$ cat src/rtl/fir_coef_load_ctrl.sv
// FIR coefficient loader: syncs a start button and a coefficient strobe,
// then writes N_COEF captured values into the coefficient bank.
module fir_coef_load_ctrl #(
  parameter int N_COEF = 16,
  parameter int COEF_W = 12,
  parameter int ADDR_W = 4
) (
  input  logic              clk_100MHz_i,
  input  logic              rst_i,
  input  logic              pulsador_carga_coef_i,
  input  logic              cambio_coef_i,
  input  logic [COEF_W-1:0] coef_in,
  output logic              coef_we_o,
  output logic [ADDR_W-1:0] coef_addr_o,
  output logic [COEF_W-1:0] coef_data_o,
  output logic              fir_clr_o,
  output logic              fir_en_o,
  output logic              loading_o,
  output logic              coef_valid_o,
  output logic              load_done_o
);

  typedef enum logic [1:0] {
    IDLE,
    WAIT_COEF,
    WRITE,
    DONE
  } state_t;

  localparam logic [ADDR_W-1:0] LAST = ADDR_W'(N_COEF - 1);

  state_t state, next;

  logic [2:0]        start_sync;
  logic [2:0]        strb_sync;
  logic              start_edge;
  logic              strb_edge;
  logic [ADDR_W-1:0] cnt;
  logic [COEF_W-1:0] data_q;
  logic              valid_q;
  logic              clr_q;
  logic              cnt_clr;
  logic              cnt_inc;
  logic              capture;

  // Bit 0/1 form the synchroniser, bit 2 holds the previous level.
  always_ff @(posedge clk_100MHz_i or posedge rst_i) begin
    if (rst_i) begin
      start_sync <= '0;
      strb_sync  <= '0;
    end else begin
      start_sync <= {start_sync[1:0], pulsador_carga_coef_i};
      strb_sync  <= {strb_sync[1:0], cambio_coef_i};
    end
  end

  assign start_edge = start_sync[1] & ~start_sync[2];
  assign strb_edge  = strb_sync[1] & ~strb_sync[2];

  always_ff @(posedge clk_100MHz_i or posedge rst_i) begin
    if (rst_i) state <= IDLE;
    else       state <= next;
  end

  // A start edge overrides everything, including a same-cycle strobe.
  always_comb begin
    next    = state;
    cnt_clr = 1'b0;
    cnt_inc = 1'b0;
    capture = 1'b0;
    if (start_edge) begin
      next    = WAIT_COEF;
      cnt_clr = 1'b1;
    end else begin
      unique case (state)
        IDLE: next = IDLE;
        WAIT_COEF: begin
          if (strb_edge) begin
            capture = 1'b1;
            next    = WRITE;
          end
        end
        WRITE: begin
          if (cnt == LAST) begin
            next = DONE;
          end else begin
            cnt_inc = 1'b1;
            next    = WAIT_COEF;
          end
        end
        DONE:    next = IDLE;
        default: next = IDLE;
      endcase
    end
  end

  always_ff @(posedge clk_100MHz_i or posedge rst_i) begin
    if (rst_i) begin
      cnt     <= '0;
      data_q  <= '0;
      valid_q <= 1'b0;
      clr_q   <= 1'b0;
    end else begin
      clr_q <= start_edge;
      if (cnt_clr)      cnt <= '0;
      else if (cnt_inc) cnt <= cnt + 1'b1;
      if (capture) data_q <= coef_in;
      if (start_edge)        valid_q <= 1'b0;
      else if (next == DONE) valid_q <= 1'b1;
    end
  end

  assign coef_we_o    = (state == WRITE);
  assign coef_addr_o  = cnt;
  assign coef_data_o  = data_q;
  assign fir_clr_o    = clr_q;
  assign loading_o    = (state == WAIT_COEF) || (state == WRITE);
  assign coef_valid_o = valid_q;
  assign fir_en_o     = valid_q && (state == IDLE);
  assign load_done_o  = (state == DONE);

endmodule

$ cat config.mk
export PLATFORM = ihp-sg13g2
export DESIGN_NAME = fir_coef_load_ctrl
export DESIGN_NICKNAME = d
export VERILOG_FILES = /design/src/rtl/fir_coef_load_ctrl.sv
export SDC_FILE = /design/constraint.sdc
export NUM_CORES = 1
export LEC_CHECK = 0
export BUFFER_PORTS_ARGS = -buffer_cell sg13g2_buf_4
export CORE_MARGIN = 20
export CORE_UTILIZATION = 32
export DETAILED_ROUTE_END_ITERATION = 10
export PLACE_DENSITY_LB_ADDON = 0.1
export SYNTH_ARGS = -nofsm -noshare
export SYNTH_HDL_FRONTEND = slang
export SYNTH_SLANG_ARGS = --single-unit
$ cat constraint.sdc
create_clock -name clk_100MHz_i -period 2.48 [get_ports clk_100MHz_i]
set_input_delay 0 -clock clk_100MHz_i [delete_from_list [all_inputs] [get_ports clk_100MHz_i]]
set_output_delay 0 -clock clk_100MHz_i [all_outputs]
set_load 0.01 [all_outputs]
# [Word-level counts from Yosys, hierarchy flattened]
# Cells that the tools add are included.
[word_totals] reg_bits=26 elab_cells=38
[op_classes] reduce_logical=6 bitwise_logic=4 addsub=1 n_mux=15 eq_ne=5
[op_table] cell="two-way mux 1 bit" n=9
[op_table] cell="two-way mux 4 bit" n=2
[op_table] cell="== test 2 bit (second input constant)" n=3
[op_table] cell="two-way mux 2 bit" n=3
[op_table] cell="case mux 2 bit (3 select lines)" n=1
[op_table] cell="adder 4 x 1 -> 4 bit (second input constant)" n=1
[op_table] cell="== test 4 bit (second input constant)" n=1
[op_table] cell="nonzero test 2 bit" n=2
[op_table] cell="AND 1 bit" n=2
[op_table] cell="== test 2 x 1 -> 1 bit (second input constant)" n=1
[op_table] cell="logical NOT 2 bit" n=1
[op_table] cell="NOT 1 bit" n=2
[op_table] cell="OR reduction 2 bit" n=1
[op_table] cell="logical AND 1 bit" n=1
[op_table] cell="logical OR 1 bit" n=1

# [Longest topological paths before layout]
# Gate-level depths: netlist of run 1.
[depth] depth_word=8 depth_mapped=4 mapped_depth_nobuf=3

# [Worst setup path before layout of run 1]
# No wires, ideal clock.
[synth_path] path_kind="register to register" startpoint="reg state[0]" endpoint="reg data_q[10] (netlist: coef_data_o[10])" t_required_ps=2362 synth_period_minus_slack_ps=971 setup_slack_ps=1509 t_arrival_ps=853 stages_incl_launch_ff=5 cell_sequence="dfrbpq_1 nor2b_2 nand4_1 buf_4 mux2_1"
[synth_via] elab_chain_len=3
[synth_lines] item="start: declaration" line="32" rtl="state_t state, next;"
[synth_lines] item="start signal: assignment" line="62" rtl="else state <= next;"
[synth_lines] item="== test 2 x 1 -> 1 bit" line="75" rtl="unique case (state)"
[synth_lines] item="two-way mux 1 bit" line="75"
[synth_lines] item="two-way mux 1 bit" line="71" rtl="if (start_edge) begin"
[synth_lines] item="end signal: assignment" line="107" rtl="if (capture) data_q <= coef_in;"
[synth_lines] item="end: declaration" line="39" rtl="logic [COEF_W-1:0] data_q;"
# No other way between the ends.
# A chain may end at the register's enable or synchronous reset.

# [Final worst setup path of run 1]
[layout_path] startpoint="reg state[0]" endpoint="reg data_q[8] (netlist: coef_data_o[8])"
# The elaborated chain is that of the path after synthesis.

==> results of run 1 <==
## critical path, cell delays in order, from the launching register on
cell and delay (ns):
dfrbpq_1 0.22, nor2b_2 0.14, nand4_1 0.52, buf_1 0.27, mux2_1 0.17
## synthesized netlist by cell type (all sizes together) (2+ instances only)
cell | count | area [µm²]
dfrbpq | 26 | 1270
mux2 | 12 | 218
inv | 8 | 43.5
a21oi | 4 | 36.3
nor2b | 4 | 39.9
o21ai | 3 | 27.2
and2 | 2 | 18.1
nand3 | 2 | 18.1
nand4 | 2 | 21.8
nor3 | 2 | 18.1
or2 | 2 | 18.1
## flip-flops by register name, summed over array words and instances, names as in the netlist
name	count
coef_valid_o	1
coef_data_o	12
coef_addr_o	4
start_sync	3
fir_clr_o	1
strb_sync	3
state	2
## power breakdown
| part | internal (W) | switching [W] |
|---|---|---|
| clock | 0.0000769 | 0.0000868 |
| sequential | 0.000656 | 0.0000284 |
| combinational | 0.000126 | 0.0000570 |
## area by class of cell
type                            instances  area [µm²]
Clock inverter                          2        10.9
Inverter                                8        43.5
Sequential cell                        26        1270
Clock buffer                            5        72.6
Timing Repair Buffer                   55         795
Fill cell                             293        2710
Multi-Input combinational cell         38         474
## metal layers
metal	track usage [%]	part of all wire (%)	up-vias	wire, µm
Metal4	0	1.5	0	51
Metal3	6.12	47	4	1560
Metal5	0	0	-	0
Metal2	9.25	52	290	1720
Metal1	-	-	394	-
## stage by stage
stage               total power [W]  std cells  area (µm²)
floorplan                  0.000751         73        1810
global placement           0.000864        113        2360
detailed placement         0.000866        113        2360
CTS                         0.00104        133        2650
global route                0.00107        134        2670
finish                      0.00103        134        2670
## how the worst max path moves through the flow
stage | end | start | cells after the start | slack [ns]
final | coef_data_o[8] | state[0] | 4 | 1.05
after detailed placement | coef_data_o[10] | state[0] | 4 | 1.03
after CTS | coef_data_o[8] | state[0] | 4 | 1.00
after global routing | coef_data_o[8] | state[0] | 4 | 0.90
after floorplan | coef_data_o[10] | state[0] | 4 | 1.51
after global placement | coef_data_o[10] | state[0] | 4 | 1.10
## cell families after synthesis
logic type / after synthesis / synth area share [%]
flip-flops: 26 / 70.6
AND/OR/NAND/NOR: 18 / 9.85
multiplexers: 12 / 12.1
buffers and inverters: 9 / 3.22
AO/OA/AOI/OAI: 8 / 4.32
## what timing repair did
item                      CTS  global route
hold endpoints to repair   13             1
setup buffers               0             0
gates resized for setup     0             0
hold buffers               13             1
==> results by group, run 1 <==
Outcome
  • Status: finished clean

Synthesis
  • Sequential fraction of the synthesis area: 70.6%
  • Synth cell types: 18
  • #FFs+latches synth: 26
  • Mean Syn Cell Area: 24.7 µm²
  • Post-Syn Nets: 89
  • Main flop type after synthesis: dfrbpq_1
  • Synth Warn #: 1
  • Synth Instances: 73
  • Mapped cell area: 0.00181 mm²

Worst setup path
  • Max FO, Critical Path: 8
  • CP Class: flip-flop to flip-flop
  • Arr. time, crit path: 1.51 ns
  • FF-to-FF path depth: 4
  • Crit start category: flip-flop
  • CP Capture Type: flip-flop
  • Worst R2R End: coef_data_o[8]
  • Worst reg2reg setup slack: 1.05 ns
  • CP Data Required Time: 2.56 ns
  • RR Startpoint: state[0]

Placed design
  • Post-DP HPWL: 2550 µm
  • Setup slack at placement: 1.03 ns
  • Gpl congestion: 0.499
  • Buffers on Ports: 37

Timing
  • Fin crit share: 57.6%
  • Pins over their fanout limit: 0
  • Min Clock Period, post-route: 1.43 ns
  • Layout Skew: 0.00254 ns
  • Fmax: 700 MHz
  • Worst-margin pin slew: 0.594 ns
  • Setup violators final: 0
  • Fin worst setup slack: 1.05 ns
  • Slew margin rel.: 76.3%
  • Final hold slack: 0.0754 ns
  • Fin. max-slew vios: 0
  • Setup TNS: 0 ns
  • RSZ-0062 raised after global routing: no
  • Final hold violations: 0

Global route
  • Gr usage total: 3.75%
  • Largest net degree at the start of global routing: 9
  • Total global routing overflow: 0
  • Antenna violations before repair: 0
  • Vias in the first global route: 748
  • First-pass GRT wire length: 5030 µm

Final layout
  • Layout Nets: 150
  • Layout cell share with drive strength beyond 1: 32.1%
  • Synth-to-Final Area Change: 47.8%
  • Commonest non-fill, non-tap cell in the layout: buf_4
  • Commonest cells after routing, fill and taps aside: buf_4 (42), dfrbpq_1 (26), dlygate4sd3_1 (14)
  • # diodes: 0
  • Final core occ: 49.6%

Die
  • Num rows: 19
  • Area of the core: 0.00538 mm²
  • Ports: 38
  • Tap Count: 0
  • Initial core utilization: 33.6%
  • Die Area: 0.0133 mm²
  • Die width: 115 µm
  • Die H: 115 µm

Detailed routing
  • Via count: 688
  • Residual DRC count: 0
  • WL final: 3330 µm
  • Via density: 5.13
  • Routed WL per cell: 24.8 µm
  • Routed Antenna Nets: 0
  • Drt pass-1 iters: 4
  • DRT iter0 DRCs: 12

Clock network
  • CTS tree: done
  • Root buffer cell: buf_4
  • Worst-path clk slew: 0.05 ns
  • Total CTS buffers: 5
  • Number of clock sinks: 26
  • Htree depth: 2
  • Clk Latency, worst-skew pair: 0.19 ns
  • Clk buf depth: 2

Power and ir drop
  • Leak: 193 nW
  • Peak supply drop: 1390 µV
  • Pwr dens: 386 mW/mm²

Hold path
  • HP Class: primary input to asynchronous set/reset pin

Run
  • Max cap viols: 0
No activity file was read; power rests on OpenSTA's default activity.
==> inputs of run 2 (changes only) <==
--- a/config.mk
+++ b/config.mk
@@ -5,6 +5,7 @@
 export SDC_FILE = /design/constraint.sdc
 export NUM_CORES = 1
 export LEC_CHECK = 0
+export ABC_AREA = 1
 export BUFFER_PORTS_ARGS = -buffer_cell sg13g2_buf_4
 export CORE_MARGIN = 20
 export CORE_UTILIZATION = 32
==> constraint.sdc (replaced) <==
create_clock -name clk_100MHz_i -period 1.5 [get_ports clk_100MHz_i]
set_input_delay 0 -clock clk_100MHz_i [delete_from_list [all_inputs] [get_ports clk_100MHz_i]]
set_output_delay 0 -clock clk_100MHz_i [all_outputs]
set_load 0.01 [all_outputs]
==> run 2 against run 1 <==
  * Cell count rose by 29%
  * Routed wire length is 16% higher
  * Critical path depth rose by 4
  * Count of clock-buffer cells in the layout unchanged
  * Non-clock buffer count rose by 3
  * Maximum frequency grew 33%
==> results by group, run 2 <==
Placed design
  • Post-Place Cells: 152
  • Buffers on Ports: 37
  • Post-DP HPWL: 3060 µm
  • Gpl congestion: 0.530

Timing
  • Slew margin rel.: 90.6%
  • Fin. max-slew vios: 0
  • Setup TNS: 0 ns
  • RSZ-0062 raised after global routing: no
  • Pins over their fanout limit: 0
  • Final hold violations: 0
  • Layout Skew: 0.00451 ns
  • Worst-margin pin slew: 0.236 ns
  • Fmax: 927 MHz
  • Setup violators final: 0
  • Min Clock Period, post-route: 1.08 ns
  • Fin crit share: 71.9%

Final layout
  • Max reg flops: 12
  • Synth-to-Final Area Change: 43.9%
  • Layout Nets: 189
  • Commonest non-fill, non-tap cell in the layout: buf_4
  • # diodes: 0
  • Fillers: 327
  • Layout Cells excl Fill: 173
  • Layout cell share with drive strength beyond 1: 26.6%
  • Commonest cells after routing, fill and taps aside: buf_4 (42), nand2_1 (37), dfrbpq_1 (26)

Detailed routing
  • Via density: 5.09
  • Metal4 wire length: 30 µm
  • Metal2 WL: 2070 µm
  • Routed Antenna Nets: 0
  • DRT iter0 DRCs: 25
  • Residual DRC count: 0
  • Via count: 881
  • Drt pass-1 iters: 4
  • Routed WL per cell: 22.2 µm
  • Metal3 wire len: 1750 µm
  • WL final: 3850 µm

Synthesis
  • #FFs+latches synth: 26
  • Sequential fraction of the synthesis area: 65.1%
  • Mapped cell area: 0.00196 mm²
  • Synth cell types: 17
  • Post-Syn Nets: 128
  • Synth Warn #: 1
  • Mean Syn Cell Area: 17.5 µm²
  • Synth Instances: 112
  • Top cells by area, synth: dfrbpq_1 (65%), nand2_1 (14%), nand3_1 (8.3%)
  • Leading area contributor after synthesis: dfrbpq_1
  • Top post-synthesis cells by count: nand2_1 (37), dfrbpq_1 (26), nand3_1 (18)
  • Main flop type after synthesis: dfrbpq_1
  • Yosys top cell area share: 65.1%
  • Count leader, synth: nand2_1

Global route
  • First-pass GRT wire length: 6240 µm
  • Vias in the first global route: 961
  • Largest net degree at the start of global routing: 9
  • Total global routing overflow: 0
  • Antenna violations before repair: 0
  • Gr usage total: 4.16%

Worst setup path
  • Max FO, Critical Path: 7
  • Crit path max-delay cell type: dfrbpq_1
  • CP Capture Type: flip-flop
  • CP most frequent cell: nand2_1
  • Crit start category: flip-flop
  • Arr. time, crit path: 1.16 ns
  • Crit-path max cell delay: 0.21 ns
  • CP Data Required Time: 1.58 ns
  • CP Class: flip-flop to flip-flop
  • CP Cell Sequence: inv_2, nor2_2, inv_1, nor3_2, nand2_2, buf_1, nand2_1, nand2_1

Clock network
  • Clk Latency, worst-skew pair: 0.20 ns
  • Number of clock sinks: 26
  • Clk buf depth: 2
  • Worst-path clk slew: 0.05 ns
  • CTS tree: done
  • Htree depth: 2
  • Postcts setup bufs: 0
  • Total CTS buffers: 5
  • Root buffer cell: buf_4

Die
  • Die width: 118 µm
  • Ports: 38
  • Die H: 118 µm
  • Tap Count: 0
  • Area of the core: 0.00558 mm²
  • Die Area: 0.0140 mm²
  • Num rows: 19
  • Initial core utilization: 35.0%

Power and ir drop
  • Leak: 193 nW
  • Peak supply drop: 5070 µV
  • Pwr dens: 615 mW/mm²

Outcome
  • Status: finished clean

Hold path
  • HP Class: primary input to asynchronous set/reset pin

Run
  • Max cap viols: 0
## run 2: cell types whose count changed after synthesis, sizes merged, moves of 2 or more
cell / before / now
nand2: 0 / 38
nand3: 2 / 18
mux2: 12 / 0
inv: 8 / 13
buf: 1 / 4
nor2b: 4 / 1
and2: 2 / 0
nor2: 1 / 3
o21ai: 3 / 1
or2: 2 / 0
## run 2: layout make-up
| cell class | instances | area [µm²] | area share [%] |
|---|---|---|---|
| Timing Repair Buffer | 58 | 816 | 29.0 |
| Sequential cell | 26 | 1270 | 45.3 |
| Clock inverter | 2 | 10.9 | 0.387 |
| Multi-Input combinational cell | 69 | 568 | 20.2 |
| Clock buffer | 5 | 72.6 | 2.58 |
| Inverter | 13 | 72.6 | 2.58 |
## run 2: cell families after synthesis
family | share of synthesized area, %
AO/OA/AOI/OAI | 1.86
buffers and inverters | 5.84
flip-flops | 65.1
AND/OR/NAND/NOR | 27.2
## run 2: per-stage QoR
step	util, %	cell area (µm²)	hold slack [ns]	power, W	worst slack (ns)
2_1_floorplan	-	1960	0.0322	0.00125	0.698
3_3_place_gp	44.8	2500	0.0920	0.00146	0.463
3_5_place_dp	44.8	2500	0.0928	0.00145	0.423
4_1_cts	50.4	2810	0.108	0.00175	0.410
5_1_grt	50.4	2810	0.129	0.00181	0.258
6_report	50.4	2810	0.105	0.00173	0.421
## run 2: power by group
group | internal (W) | switching (W)
sequential | 0.00109 | 0.0000523
clock | 0.000127 | 0.000148
combinational | 0.000186 | 0.000126
total | 0.00140 | 0.000326
## run 2: per-layer routing
layer	GRT usage, %	share of wire (%)	up-vias
Metal4	0	0.78	0
Metal2	10.6	54	381
Metal1	-	-	494
Metal5	0	0	-
Metal3	6.52	45	6
## run 2: final timing paths
| check | cells past startpoint | end | slack, ns | from |
|---|---|---|---|---|
| hold reg to reg | 0 | strb_sync[1] | 0.20 | strb_sync[0] |
| setup / recovery | 8 | coef_data_o[0] | 0.42 | state[0] |
| setup reg to reg | 8 | coef_data_o[0] | 0.42 | state[0] |
| hold / removal | 2 | strb_sync[0] | 0.11 | rst_i |
| max in group asynchronous | 3 | coef_data_o[1] | 1.09 | rst_i |
| min in group clk_100MHz_i | 0 | strb_sync[1] | 0.20 | strb_sync[0] |
## run 2: critical path: cells and delay by family, from the launching register on
kind                   cells  cell delay, ns
and+or+nand+nor            5            0.50
buffers and inverters      3            0.25
DFF                        1            0.21
## run 2: repair_timing
action,4_1_cts,5_1_grt
hold endpoints to repair,14,0
hold buffers,14,0
setup endpoints to repair,0,0
resized for setup,0,0
==> inputs of run 3 (changes only) <==
--- a/config.mk
+++ b/config.mk
@@ -5,7 +5,7 @@
 export SDC_FILE = /design/constraint.sdc
 export NUM_CORES = 1
 export LEC_CHECK = 0
-export ABC_AREA = 1
+export ABC_AREA = 0
 export BUFFER_PORTS_ARGS = -buffer_cell sg13g2_buf_4
 export CORE_MARGIN = 20
 export CORE_UTILIZATION = 32
==> constraint.sdc (replaced) <==
create_clock -name clk_100MHz_i -period 0.87 [get_ports clk_100MHz_i]
set_input_delay 0 -clock clk_100MHz_i [delete_from_list [all_inputs] [get_ports clk_100MHz_i]]
set_output_delay 0 -clock clk_100MHz_i [all_outputs]
set_load 0.01 [all_outputs]
==> run 3 against run 2 <==
  * Cell count decreased by 17%
  * Worst setup slack worse by 0.40 ns
  * Sequential share of layout area rose by 1.1 points
  * Clock power grew 66%
==> results by group, run 3 (synthesis results as in run 1) <==
Worst setup path
  • Crit-path max cell delay: 0.20 ns
  • Max FO, Critical Path: 8
  • Cell family with most CP delay: simple AND/OR/NAND/NOR gates
  • FF-to-FF path depth: 4
  • Crit path buf inv count: 1
  • Worst reg2reg setup slack: 0.03 ns
  • CP Capture Type: flip-flop
  • Crit path max-delay cell type: dfrbpq_2
  • Worst R2R End: coef_data_o[11]
  • CP Class: flip-flop to flip-flop
  • RR Startpoint: state[0]
  • CP Cell Sequence: nor2b_2, nand4_1, buf_4, mux2_1
  • CP Data Required Time: 0.95 ns
  • Arr. time, crit path: 0.92 ns
  • Crit start category: flip-flop

Detailed routing
  • Via density: 5.17
  • Routed Antenna Nets: 0
  • Routed WL per cell: 24.2 µm
  • Drt pass-1 iters: 4
  • Residual DRC count: 0
  • Via count: 739
  • WL final: 3460 µm
  • DRT iter0 DRCs: 28

Clock network
  • Htree depth: 2
  • Clk buf depth: 2
  • CTS tree: done
  • Number of clock sinks: 26
  • Clk Latency, worst-skew pair: 0.19 ns
  • Worst-path clk slew: 0.05 ns
  • Root buffer cell: buf_4
  • Total CTS buffers: 5

Timing
  • Layout Skew: 0.00202 ns
  • Worst-margin pin slew: 0.235 ns
  • Fin. max-slew vios: 0
  • Setup violators final: 0
  • Final hold slack: 0.0755 ns
  • Fin crit share: 97.1%
  • RSZ-0062 raised after global routing: yes
  • Pins over their fanout limit: 0
  • Min Clock Period, post-route: 0.845 ns
  • Slew margin rel.: 90.6%
  • Fmax: 1180 MHz
  • Final hold violations: 0

Placed design
  • Post-Place Cells: 119
  • Dpl cell area: 0.00241 mm²
  • Post-DP HPWL: 2650 µm
  • Buffers on Ports: 37
  • Gpl congestion: 0.544

Die
  • Ports: 38
  • Die width: 115 µm
  • Tap Count: 0
  • Die Area: 0.0133 mm²
  • Initial core utilization: 33.6%
  • Area of the core: 0.00538 mm²
  • Die H: 115 µm
  • Num rows: 19

Power and ir drop
  • Internal: 0.00246 W
  • Clk pwr share: 15.6%
  • Peak supply drop: 7310 µV
  • Tot Pwr: 0.00295 W
  • Combinational power share: 18.5%
  • Leak: 187 nW
  • Psw: 0.000488 W
  • Sw Share: 16.5%
  • Register share of total power: 66.0%
  • Pwr dens: 1070 mW/mm²

Global route
  • Antenna violations before repair: 0
  • Global-route Metal4 utilization: 0%
  • Largest net degree at the start of global routing: 9
  • First-pass GRT wire length: 5310 µm
  • Grt Metal3 use: 6.74%
  • Total global routing overflow: 0
  • GR Metal2 Demand/Resource: 9.18%
  • Busiest grt layer: Metal2
  • Gr usage total: 3.91%
  • Vias in the first global route: 830

Final layout
  • Layout Cells excl Fill: 143
  • Layout cell share with drive strength beyond 1: 34.3%
  • Synth-to-Final Area Change: 52.5%
  • Layout Nets: 159
  • Fin area: 0.00275 mm²
  • Commonest cells after routing, fill and taps aside: buf_4 (43), dfrbpq_1 (24), dlygate4sd3_1 (14)
  • Commonest non-fill, non-tap cell in the layout: buf_4
  • # diodes: 0
  • Max reg flops: 12

Run
  • Max cap viols: 0

Outcome
  • Status: finished clean

Hold path
  • HP Class: primary input to asynchronous set/reset pin
==> run 3: changes by cell type in the layout (fill, tap and decap cells not counted), sizes merged, moves of 3 or more <==
cell / delta
buf: +6
inv: -5
mux2: +12
nand2: -38
nand3: -16
nor2b: +3
==> run 3: what timing repair did <==
action                                  CTS  global route
pin swaps                                 0             1
setup buffers                             1             2
cloned                                    0             0
hold endpoints to repair                 14             0
resized for setup                         2             1
hold buffers                             14             0
endpoints found under the setup margin    8            15
==> run 3: area by class of cell <==
class | instances | area [µm²]
clock buffers | 5 | 72.6
fillers | 304 | 2630
inverters | 8 | 43.5
multi-input cells | 38 | 477
repair buffers | 64 | 871
flip-flops and latches | 26 | 1280
clock inverters | 2 | 10.9
==> run 3: power by group through the flow <==
stage / logic [W] / clock network (W) / registers, W
final: 0.000545 / 0.000459 / 0.00195
after global routing: 0.000590 / 0.000523 / 0.00196
after global placement: 0.000509 / 0 / 0.00197
after CTS: 0.000553 / 0.000485 / 0.00195
after detailed placement: 0.000512 / 0 / 0.00197
after floorplan: 0.000152 / 0 / 0.00199
==> run 3: per-stage QoR <==
step / utilization [%] / TNS [ns] / worst slack [ns]
floorplan: - / -0.545 / -0.0606
global placement: 44.8 / 0 / 0.0142
detailed placement: 44.8 / -0.0164 / -0.00694
CTS: 50.9 / 0 / 0.0173
global route: 51.2 / -0.241 / -0.0270
finish: 51.2 / 0 / 0.0252
==> run 3: worst max path at each step <==
stage / startpoint / to / slack (ns) / cells past startpoint
after floorplan: state[0] / coef_data_o[10] / -0.06 / 4
after global placement: state[0] / coef_data_o[4] / 0.01 / 4
final: state[0] / coef_data_o[11] / 0.03 / 4
after CTS: state[0] / coef_data_o[10] / 0.02 / 4
after global routing: state[0] / coef_data_o[6] / -0.03 / 4
after detailed placement: state[0] / coef_data_o[6] / -0.007 / 4
==> run 3: worst reg2reg max path, delay by kind of cell (launching register included) <==
kind | cells | stage delay (ns)
simple gates | 2 | 0.25
flops | 1 | 0.20
buf+inv | 1 | 0.14
mux | 1 | 0.14
==> run 3: routing by layer <==
layer	routed length, µm	share of wire [%]
Metal2	1800	52
Metal3	1660	48
Metal4	3	0.087
Metal5	0	0
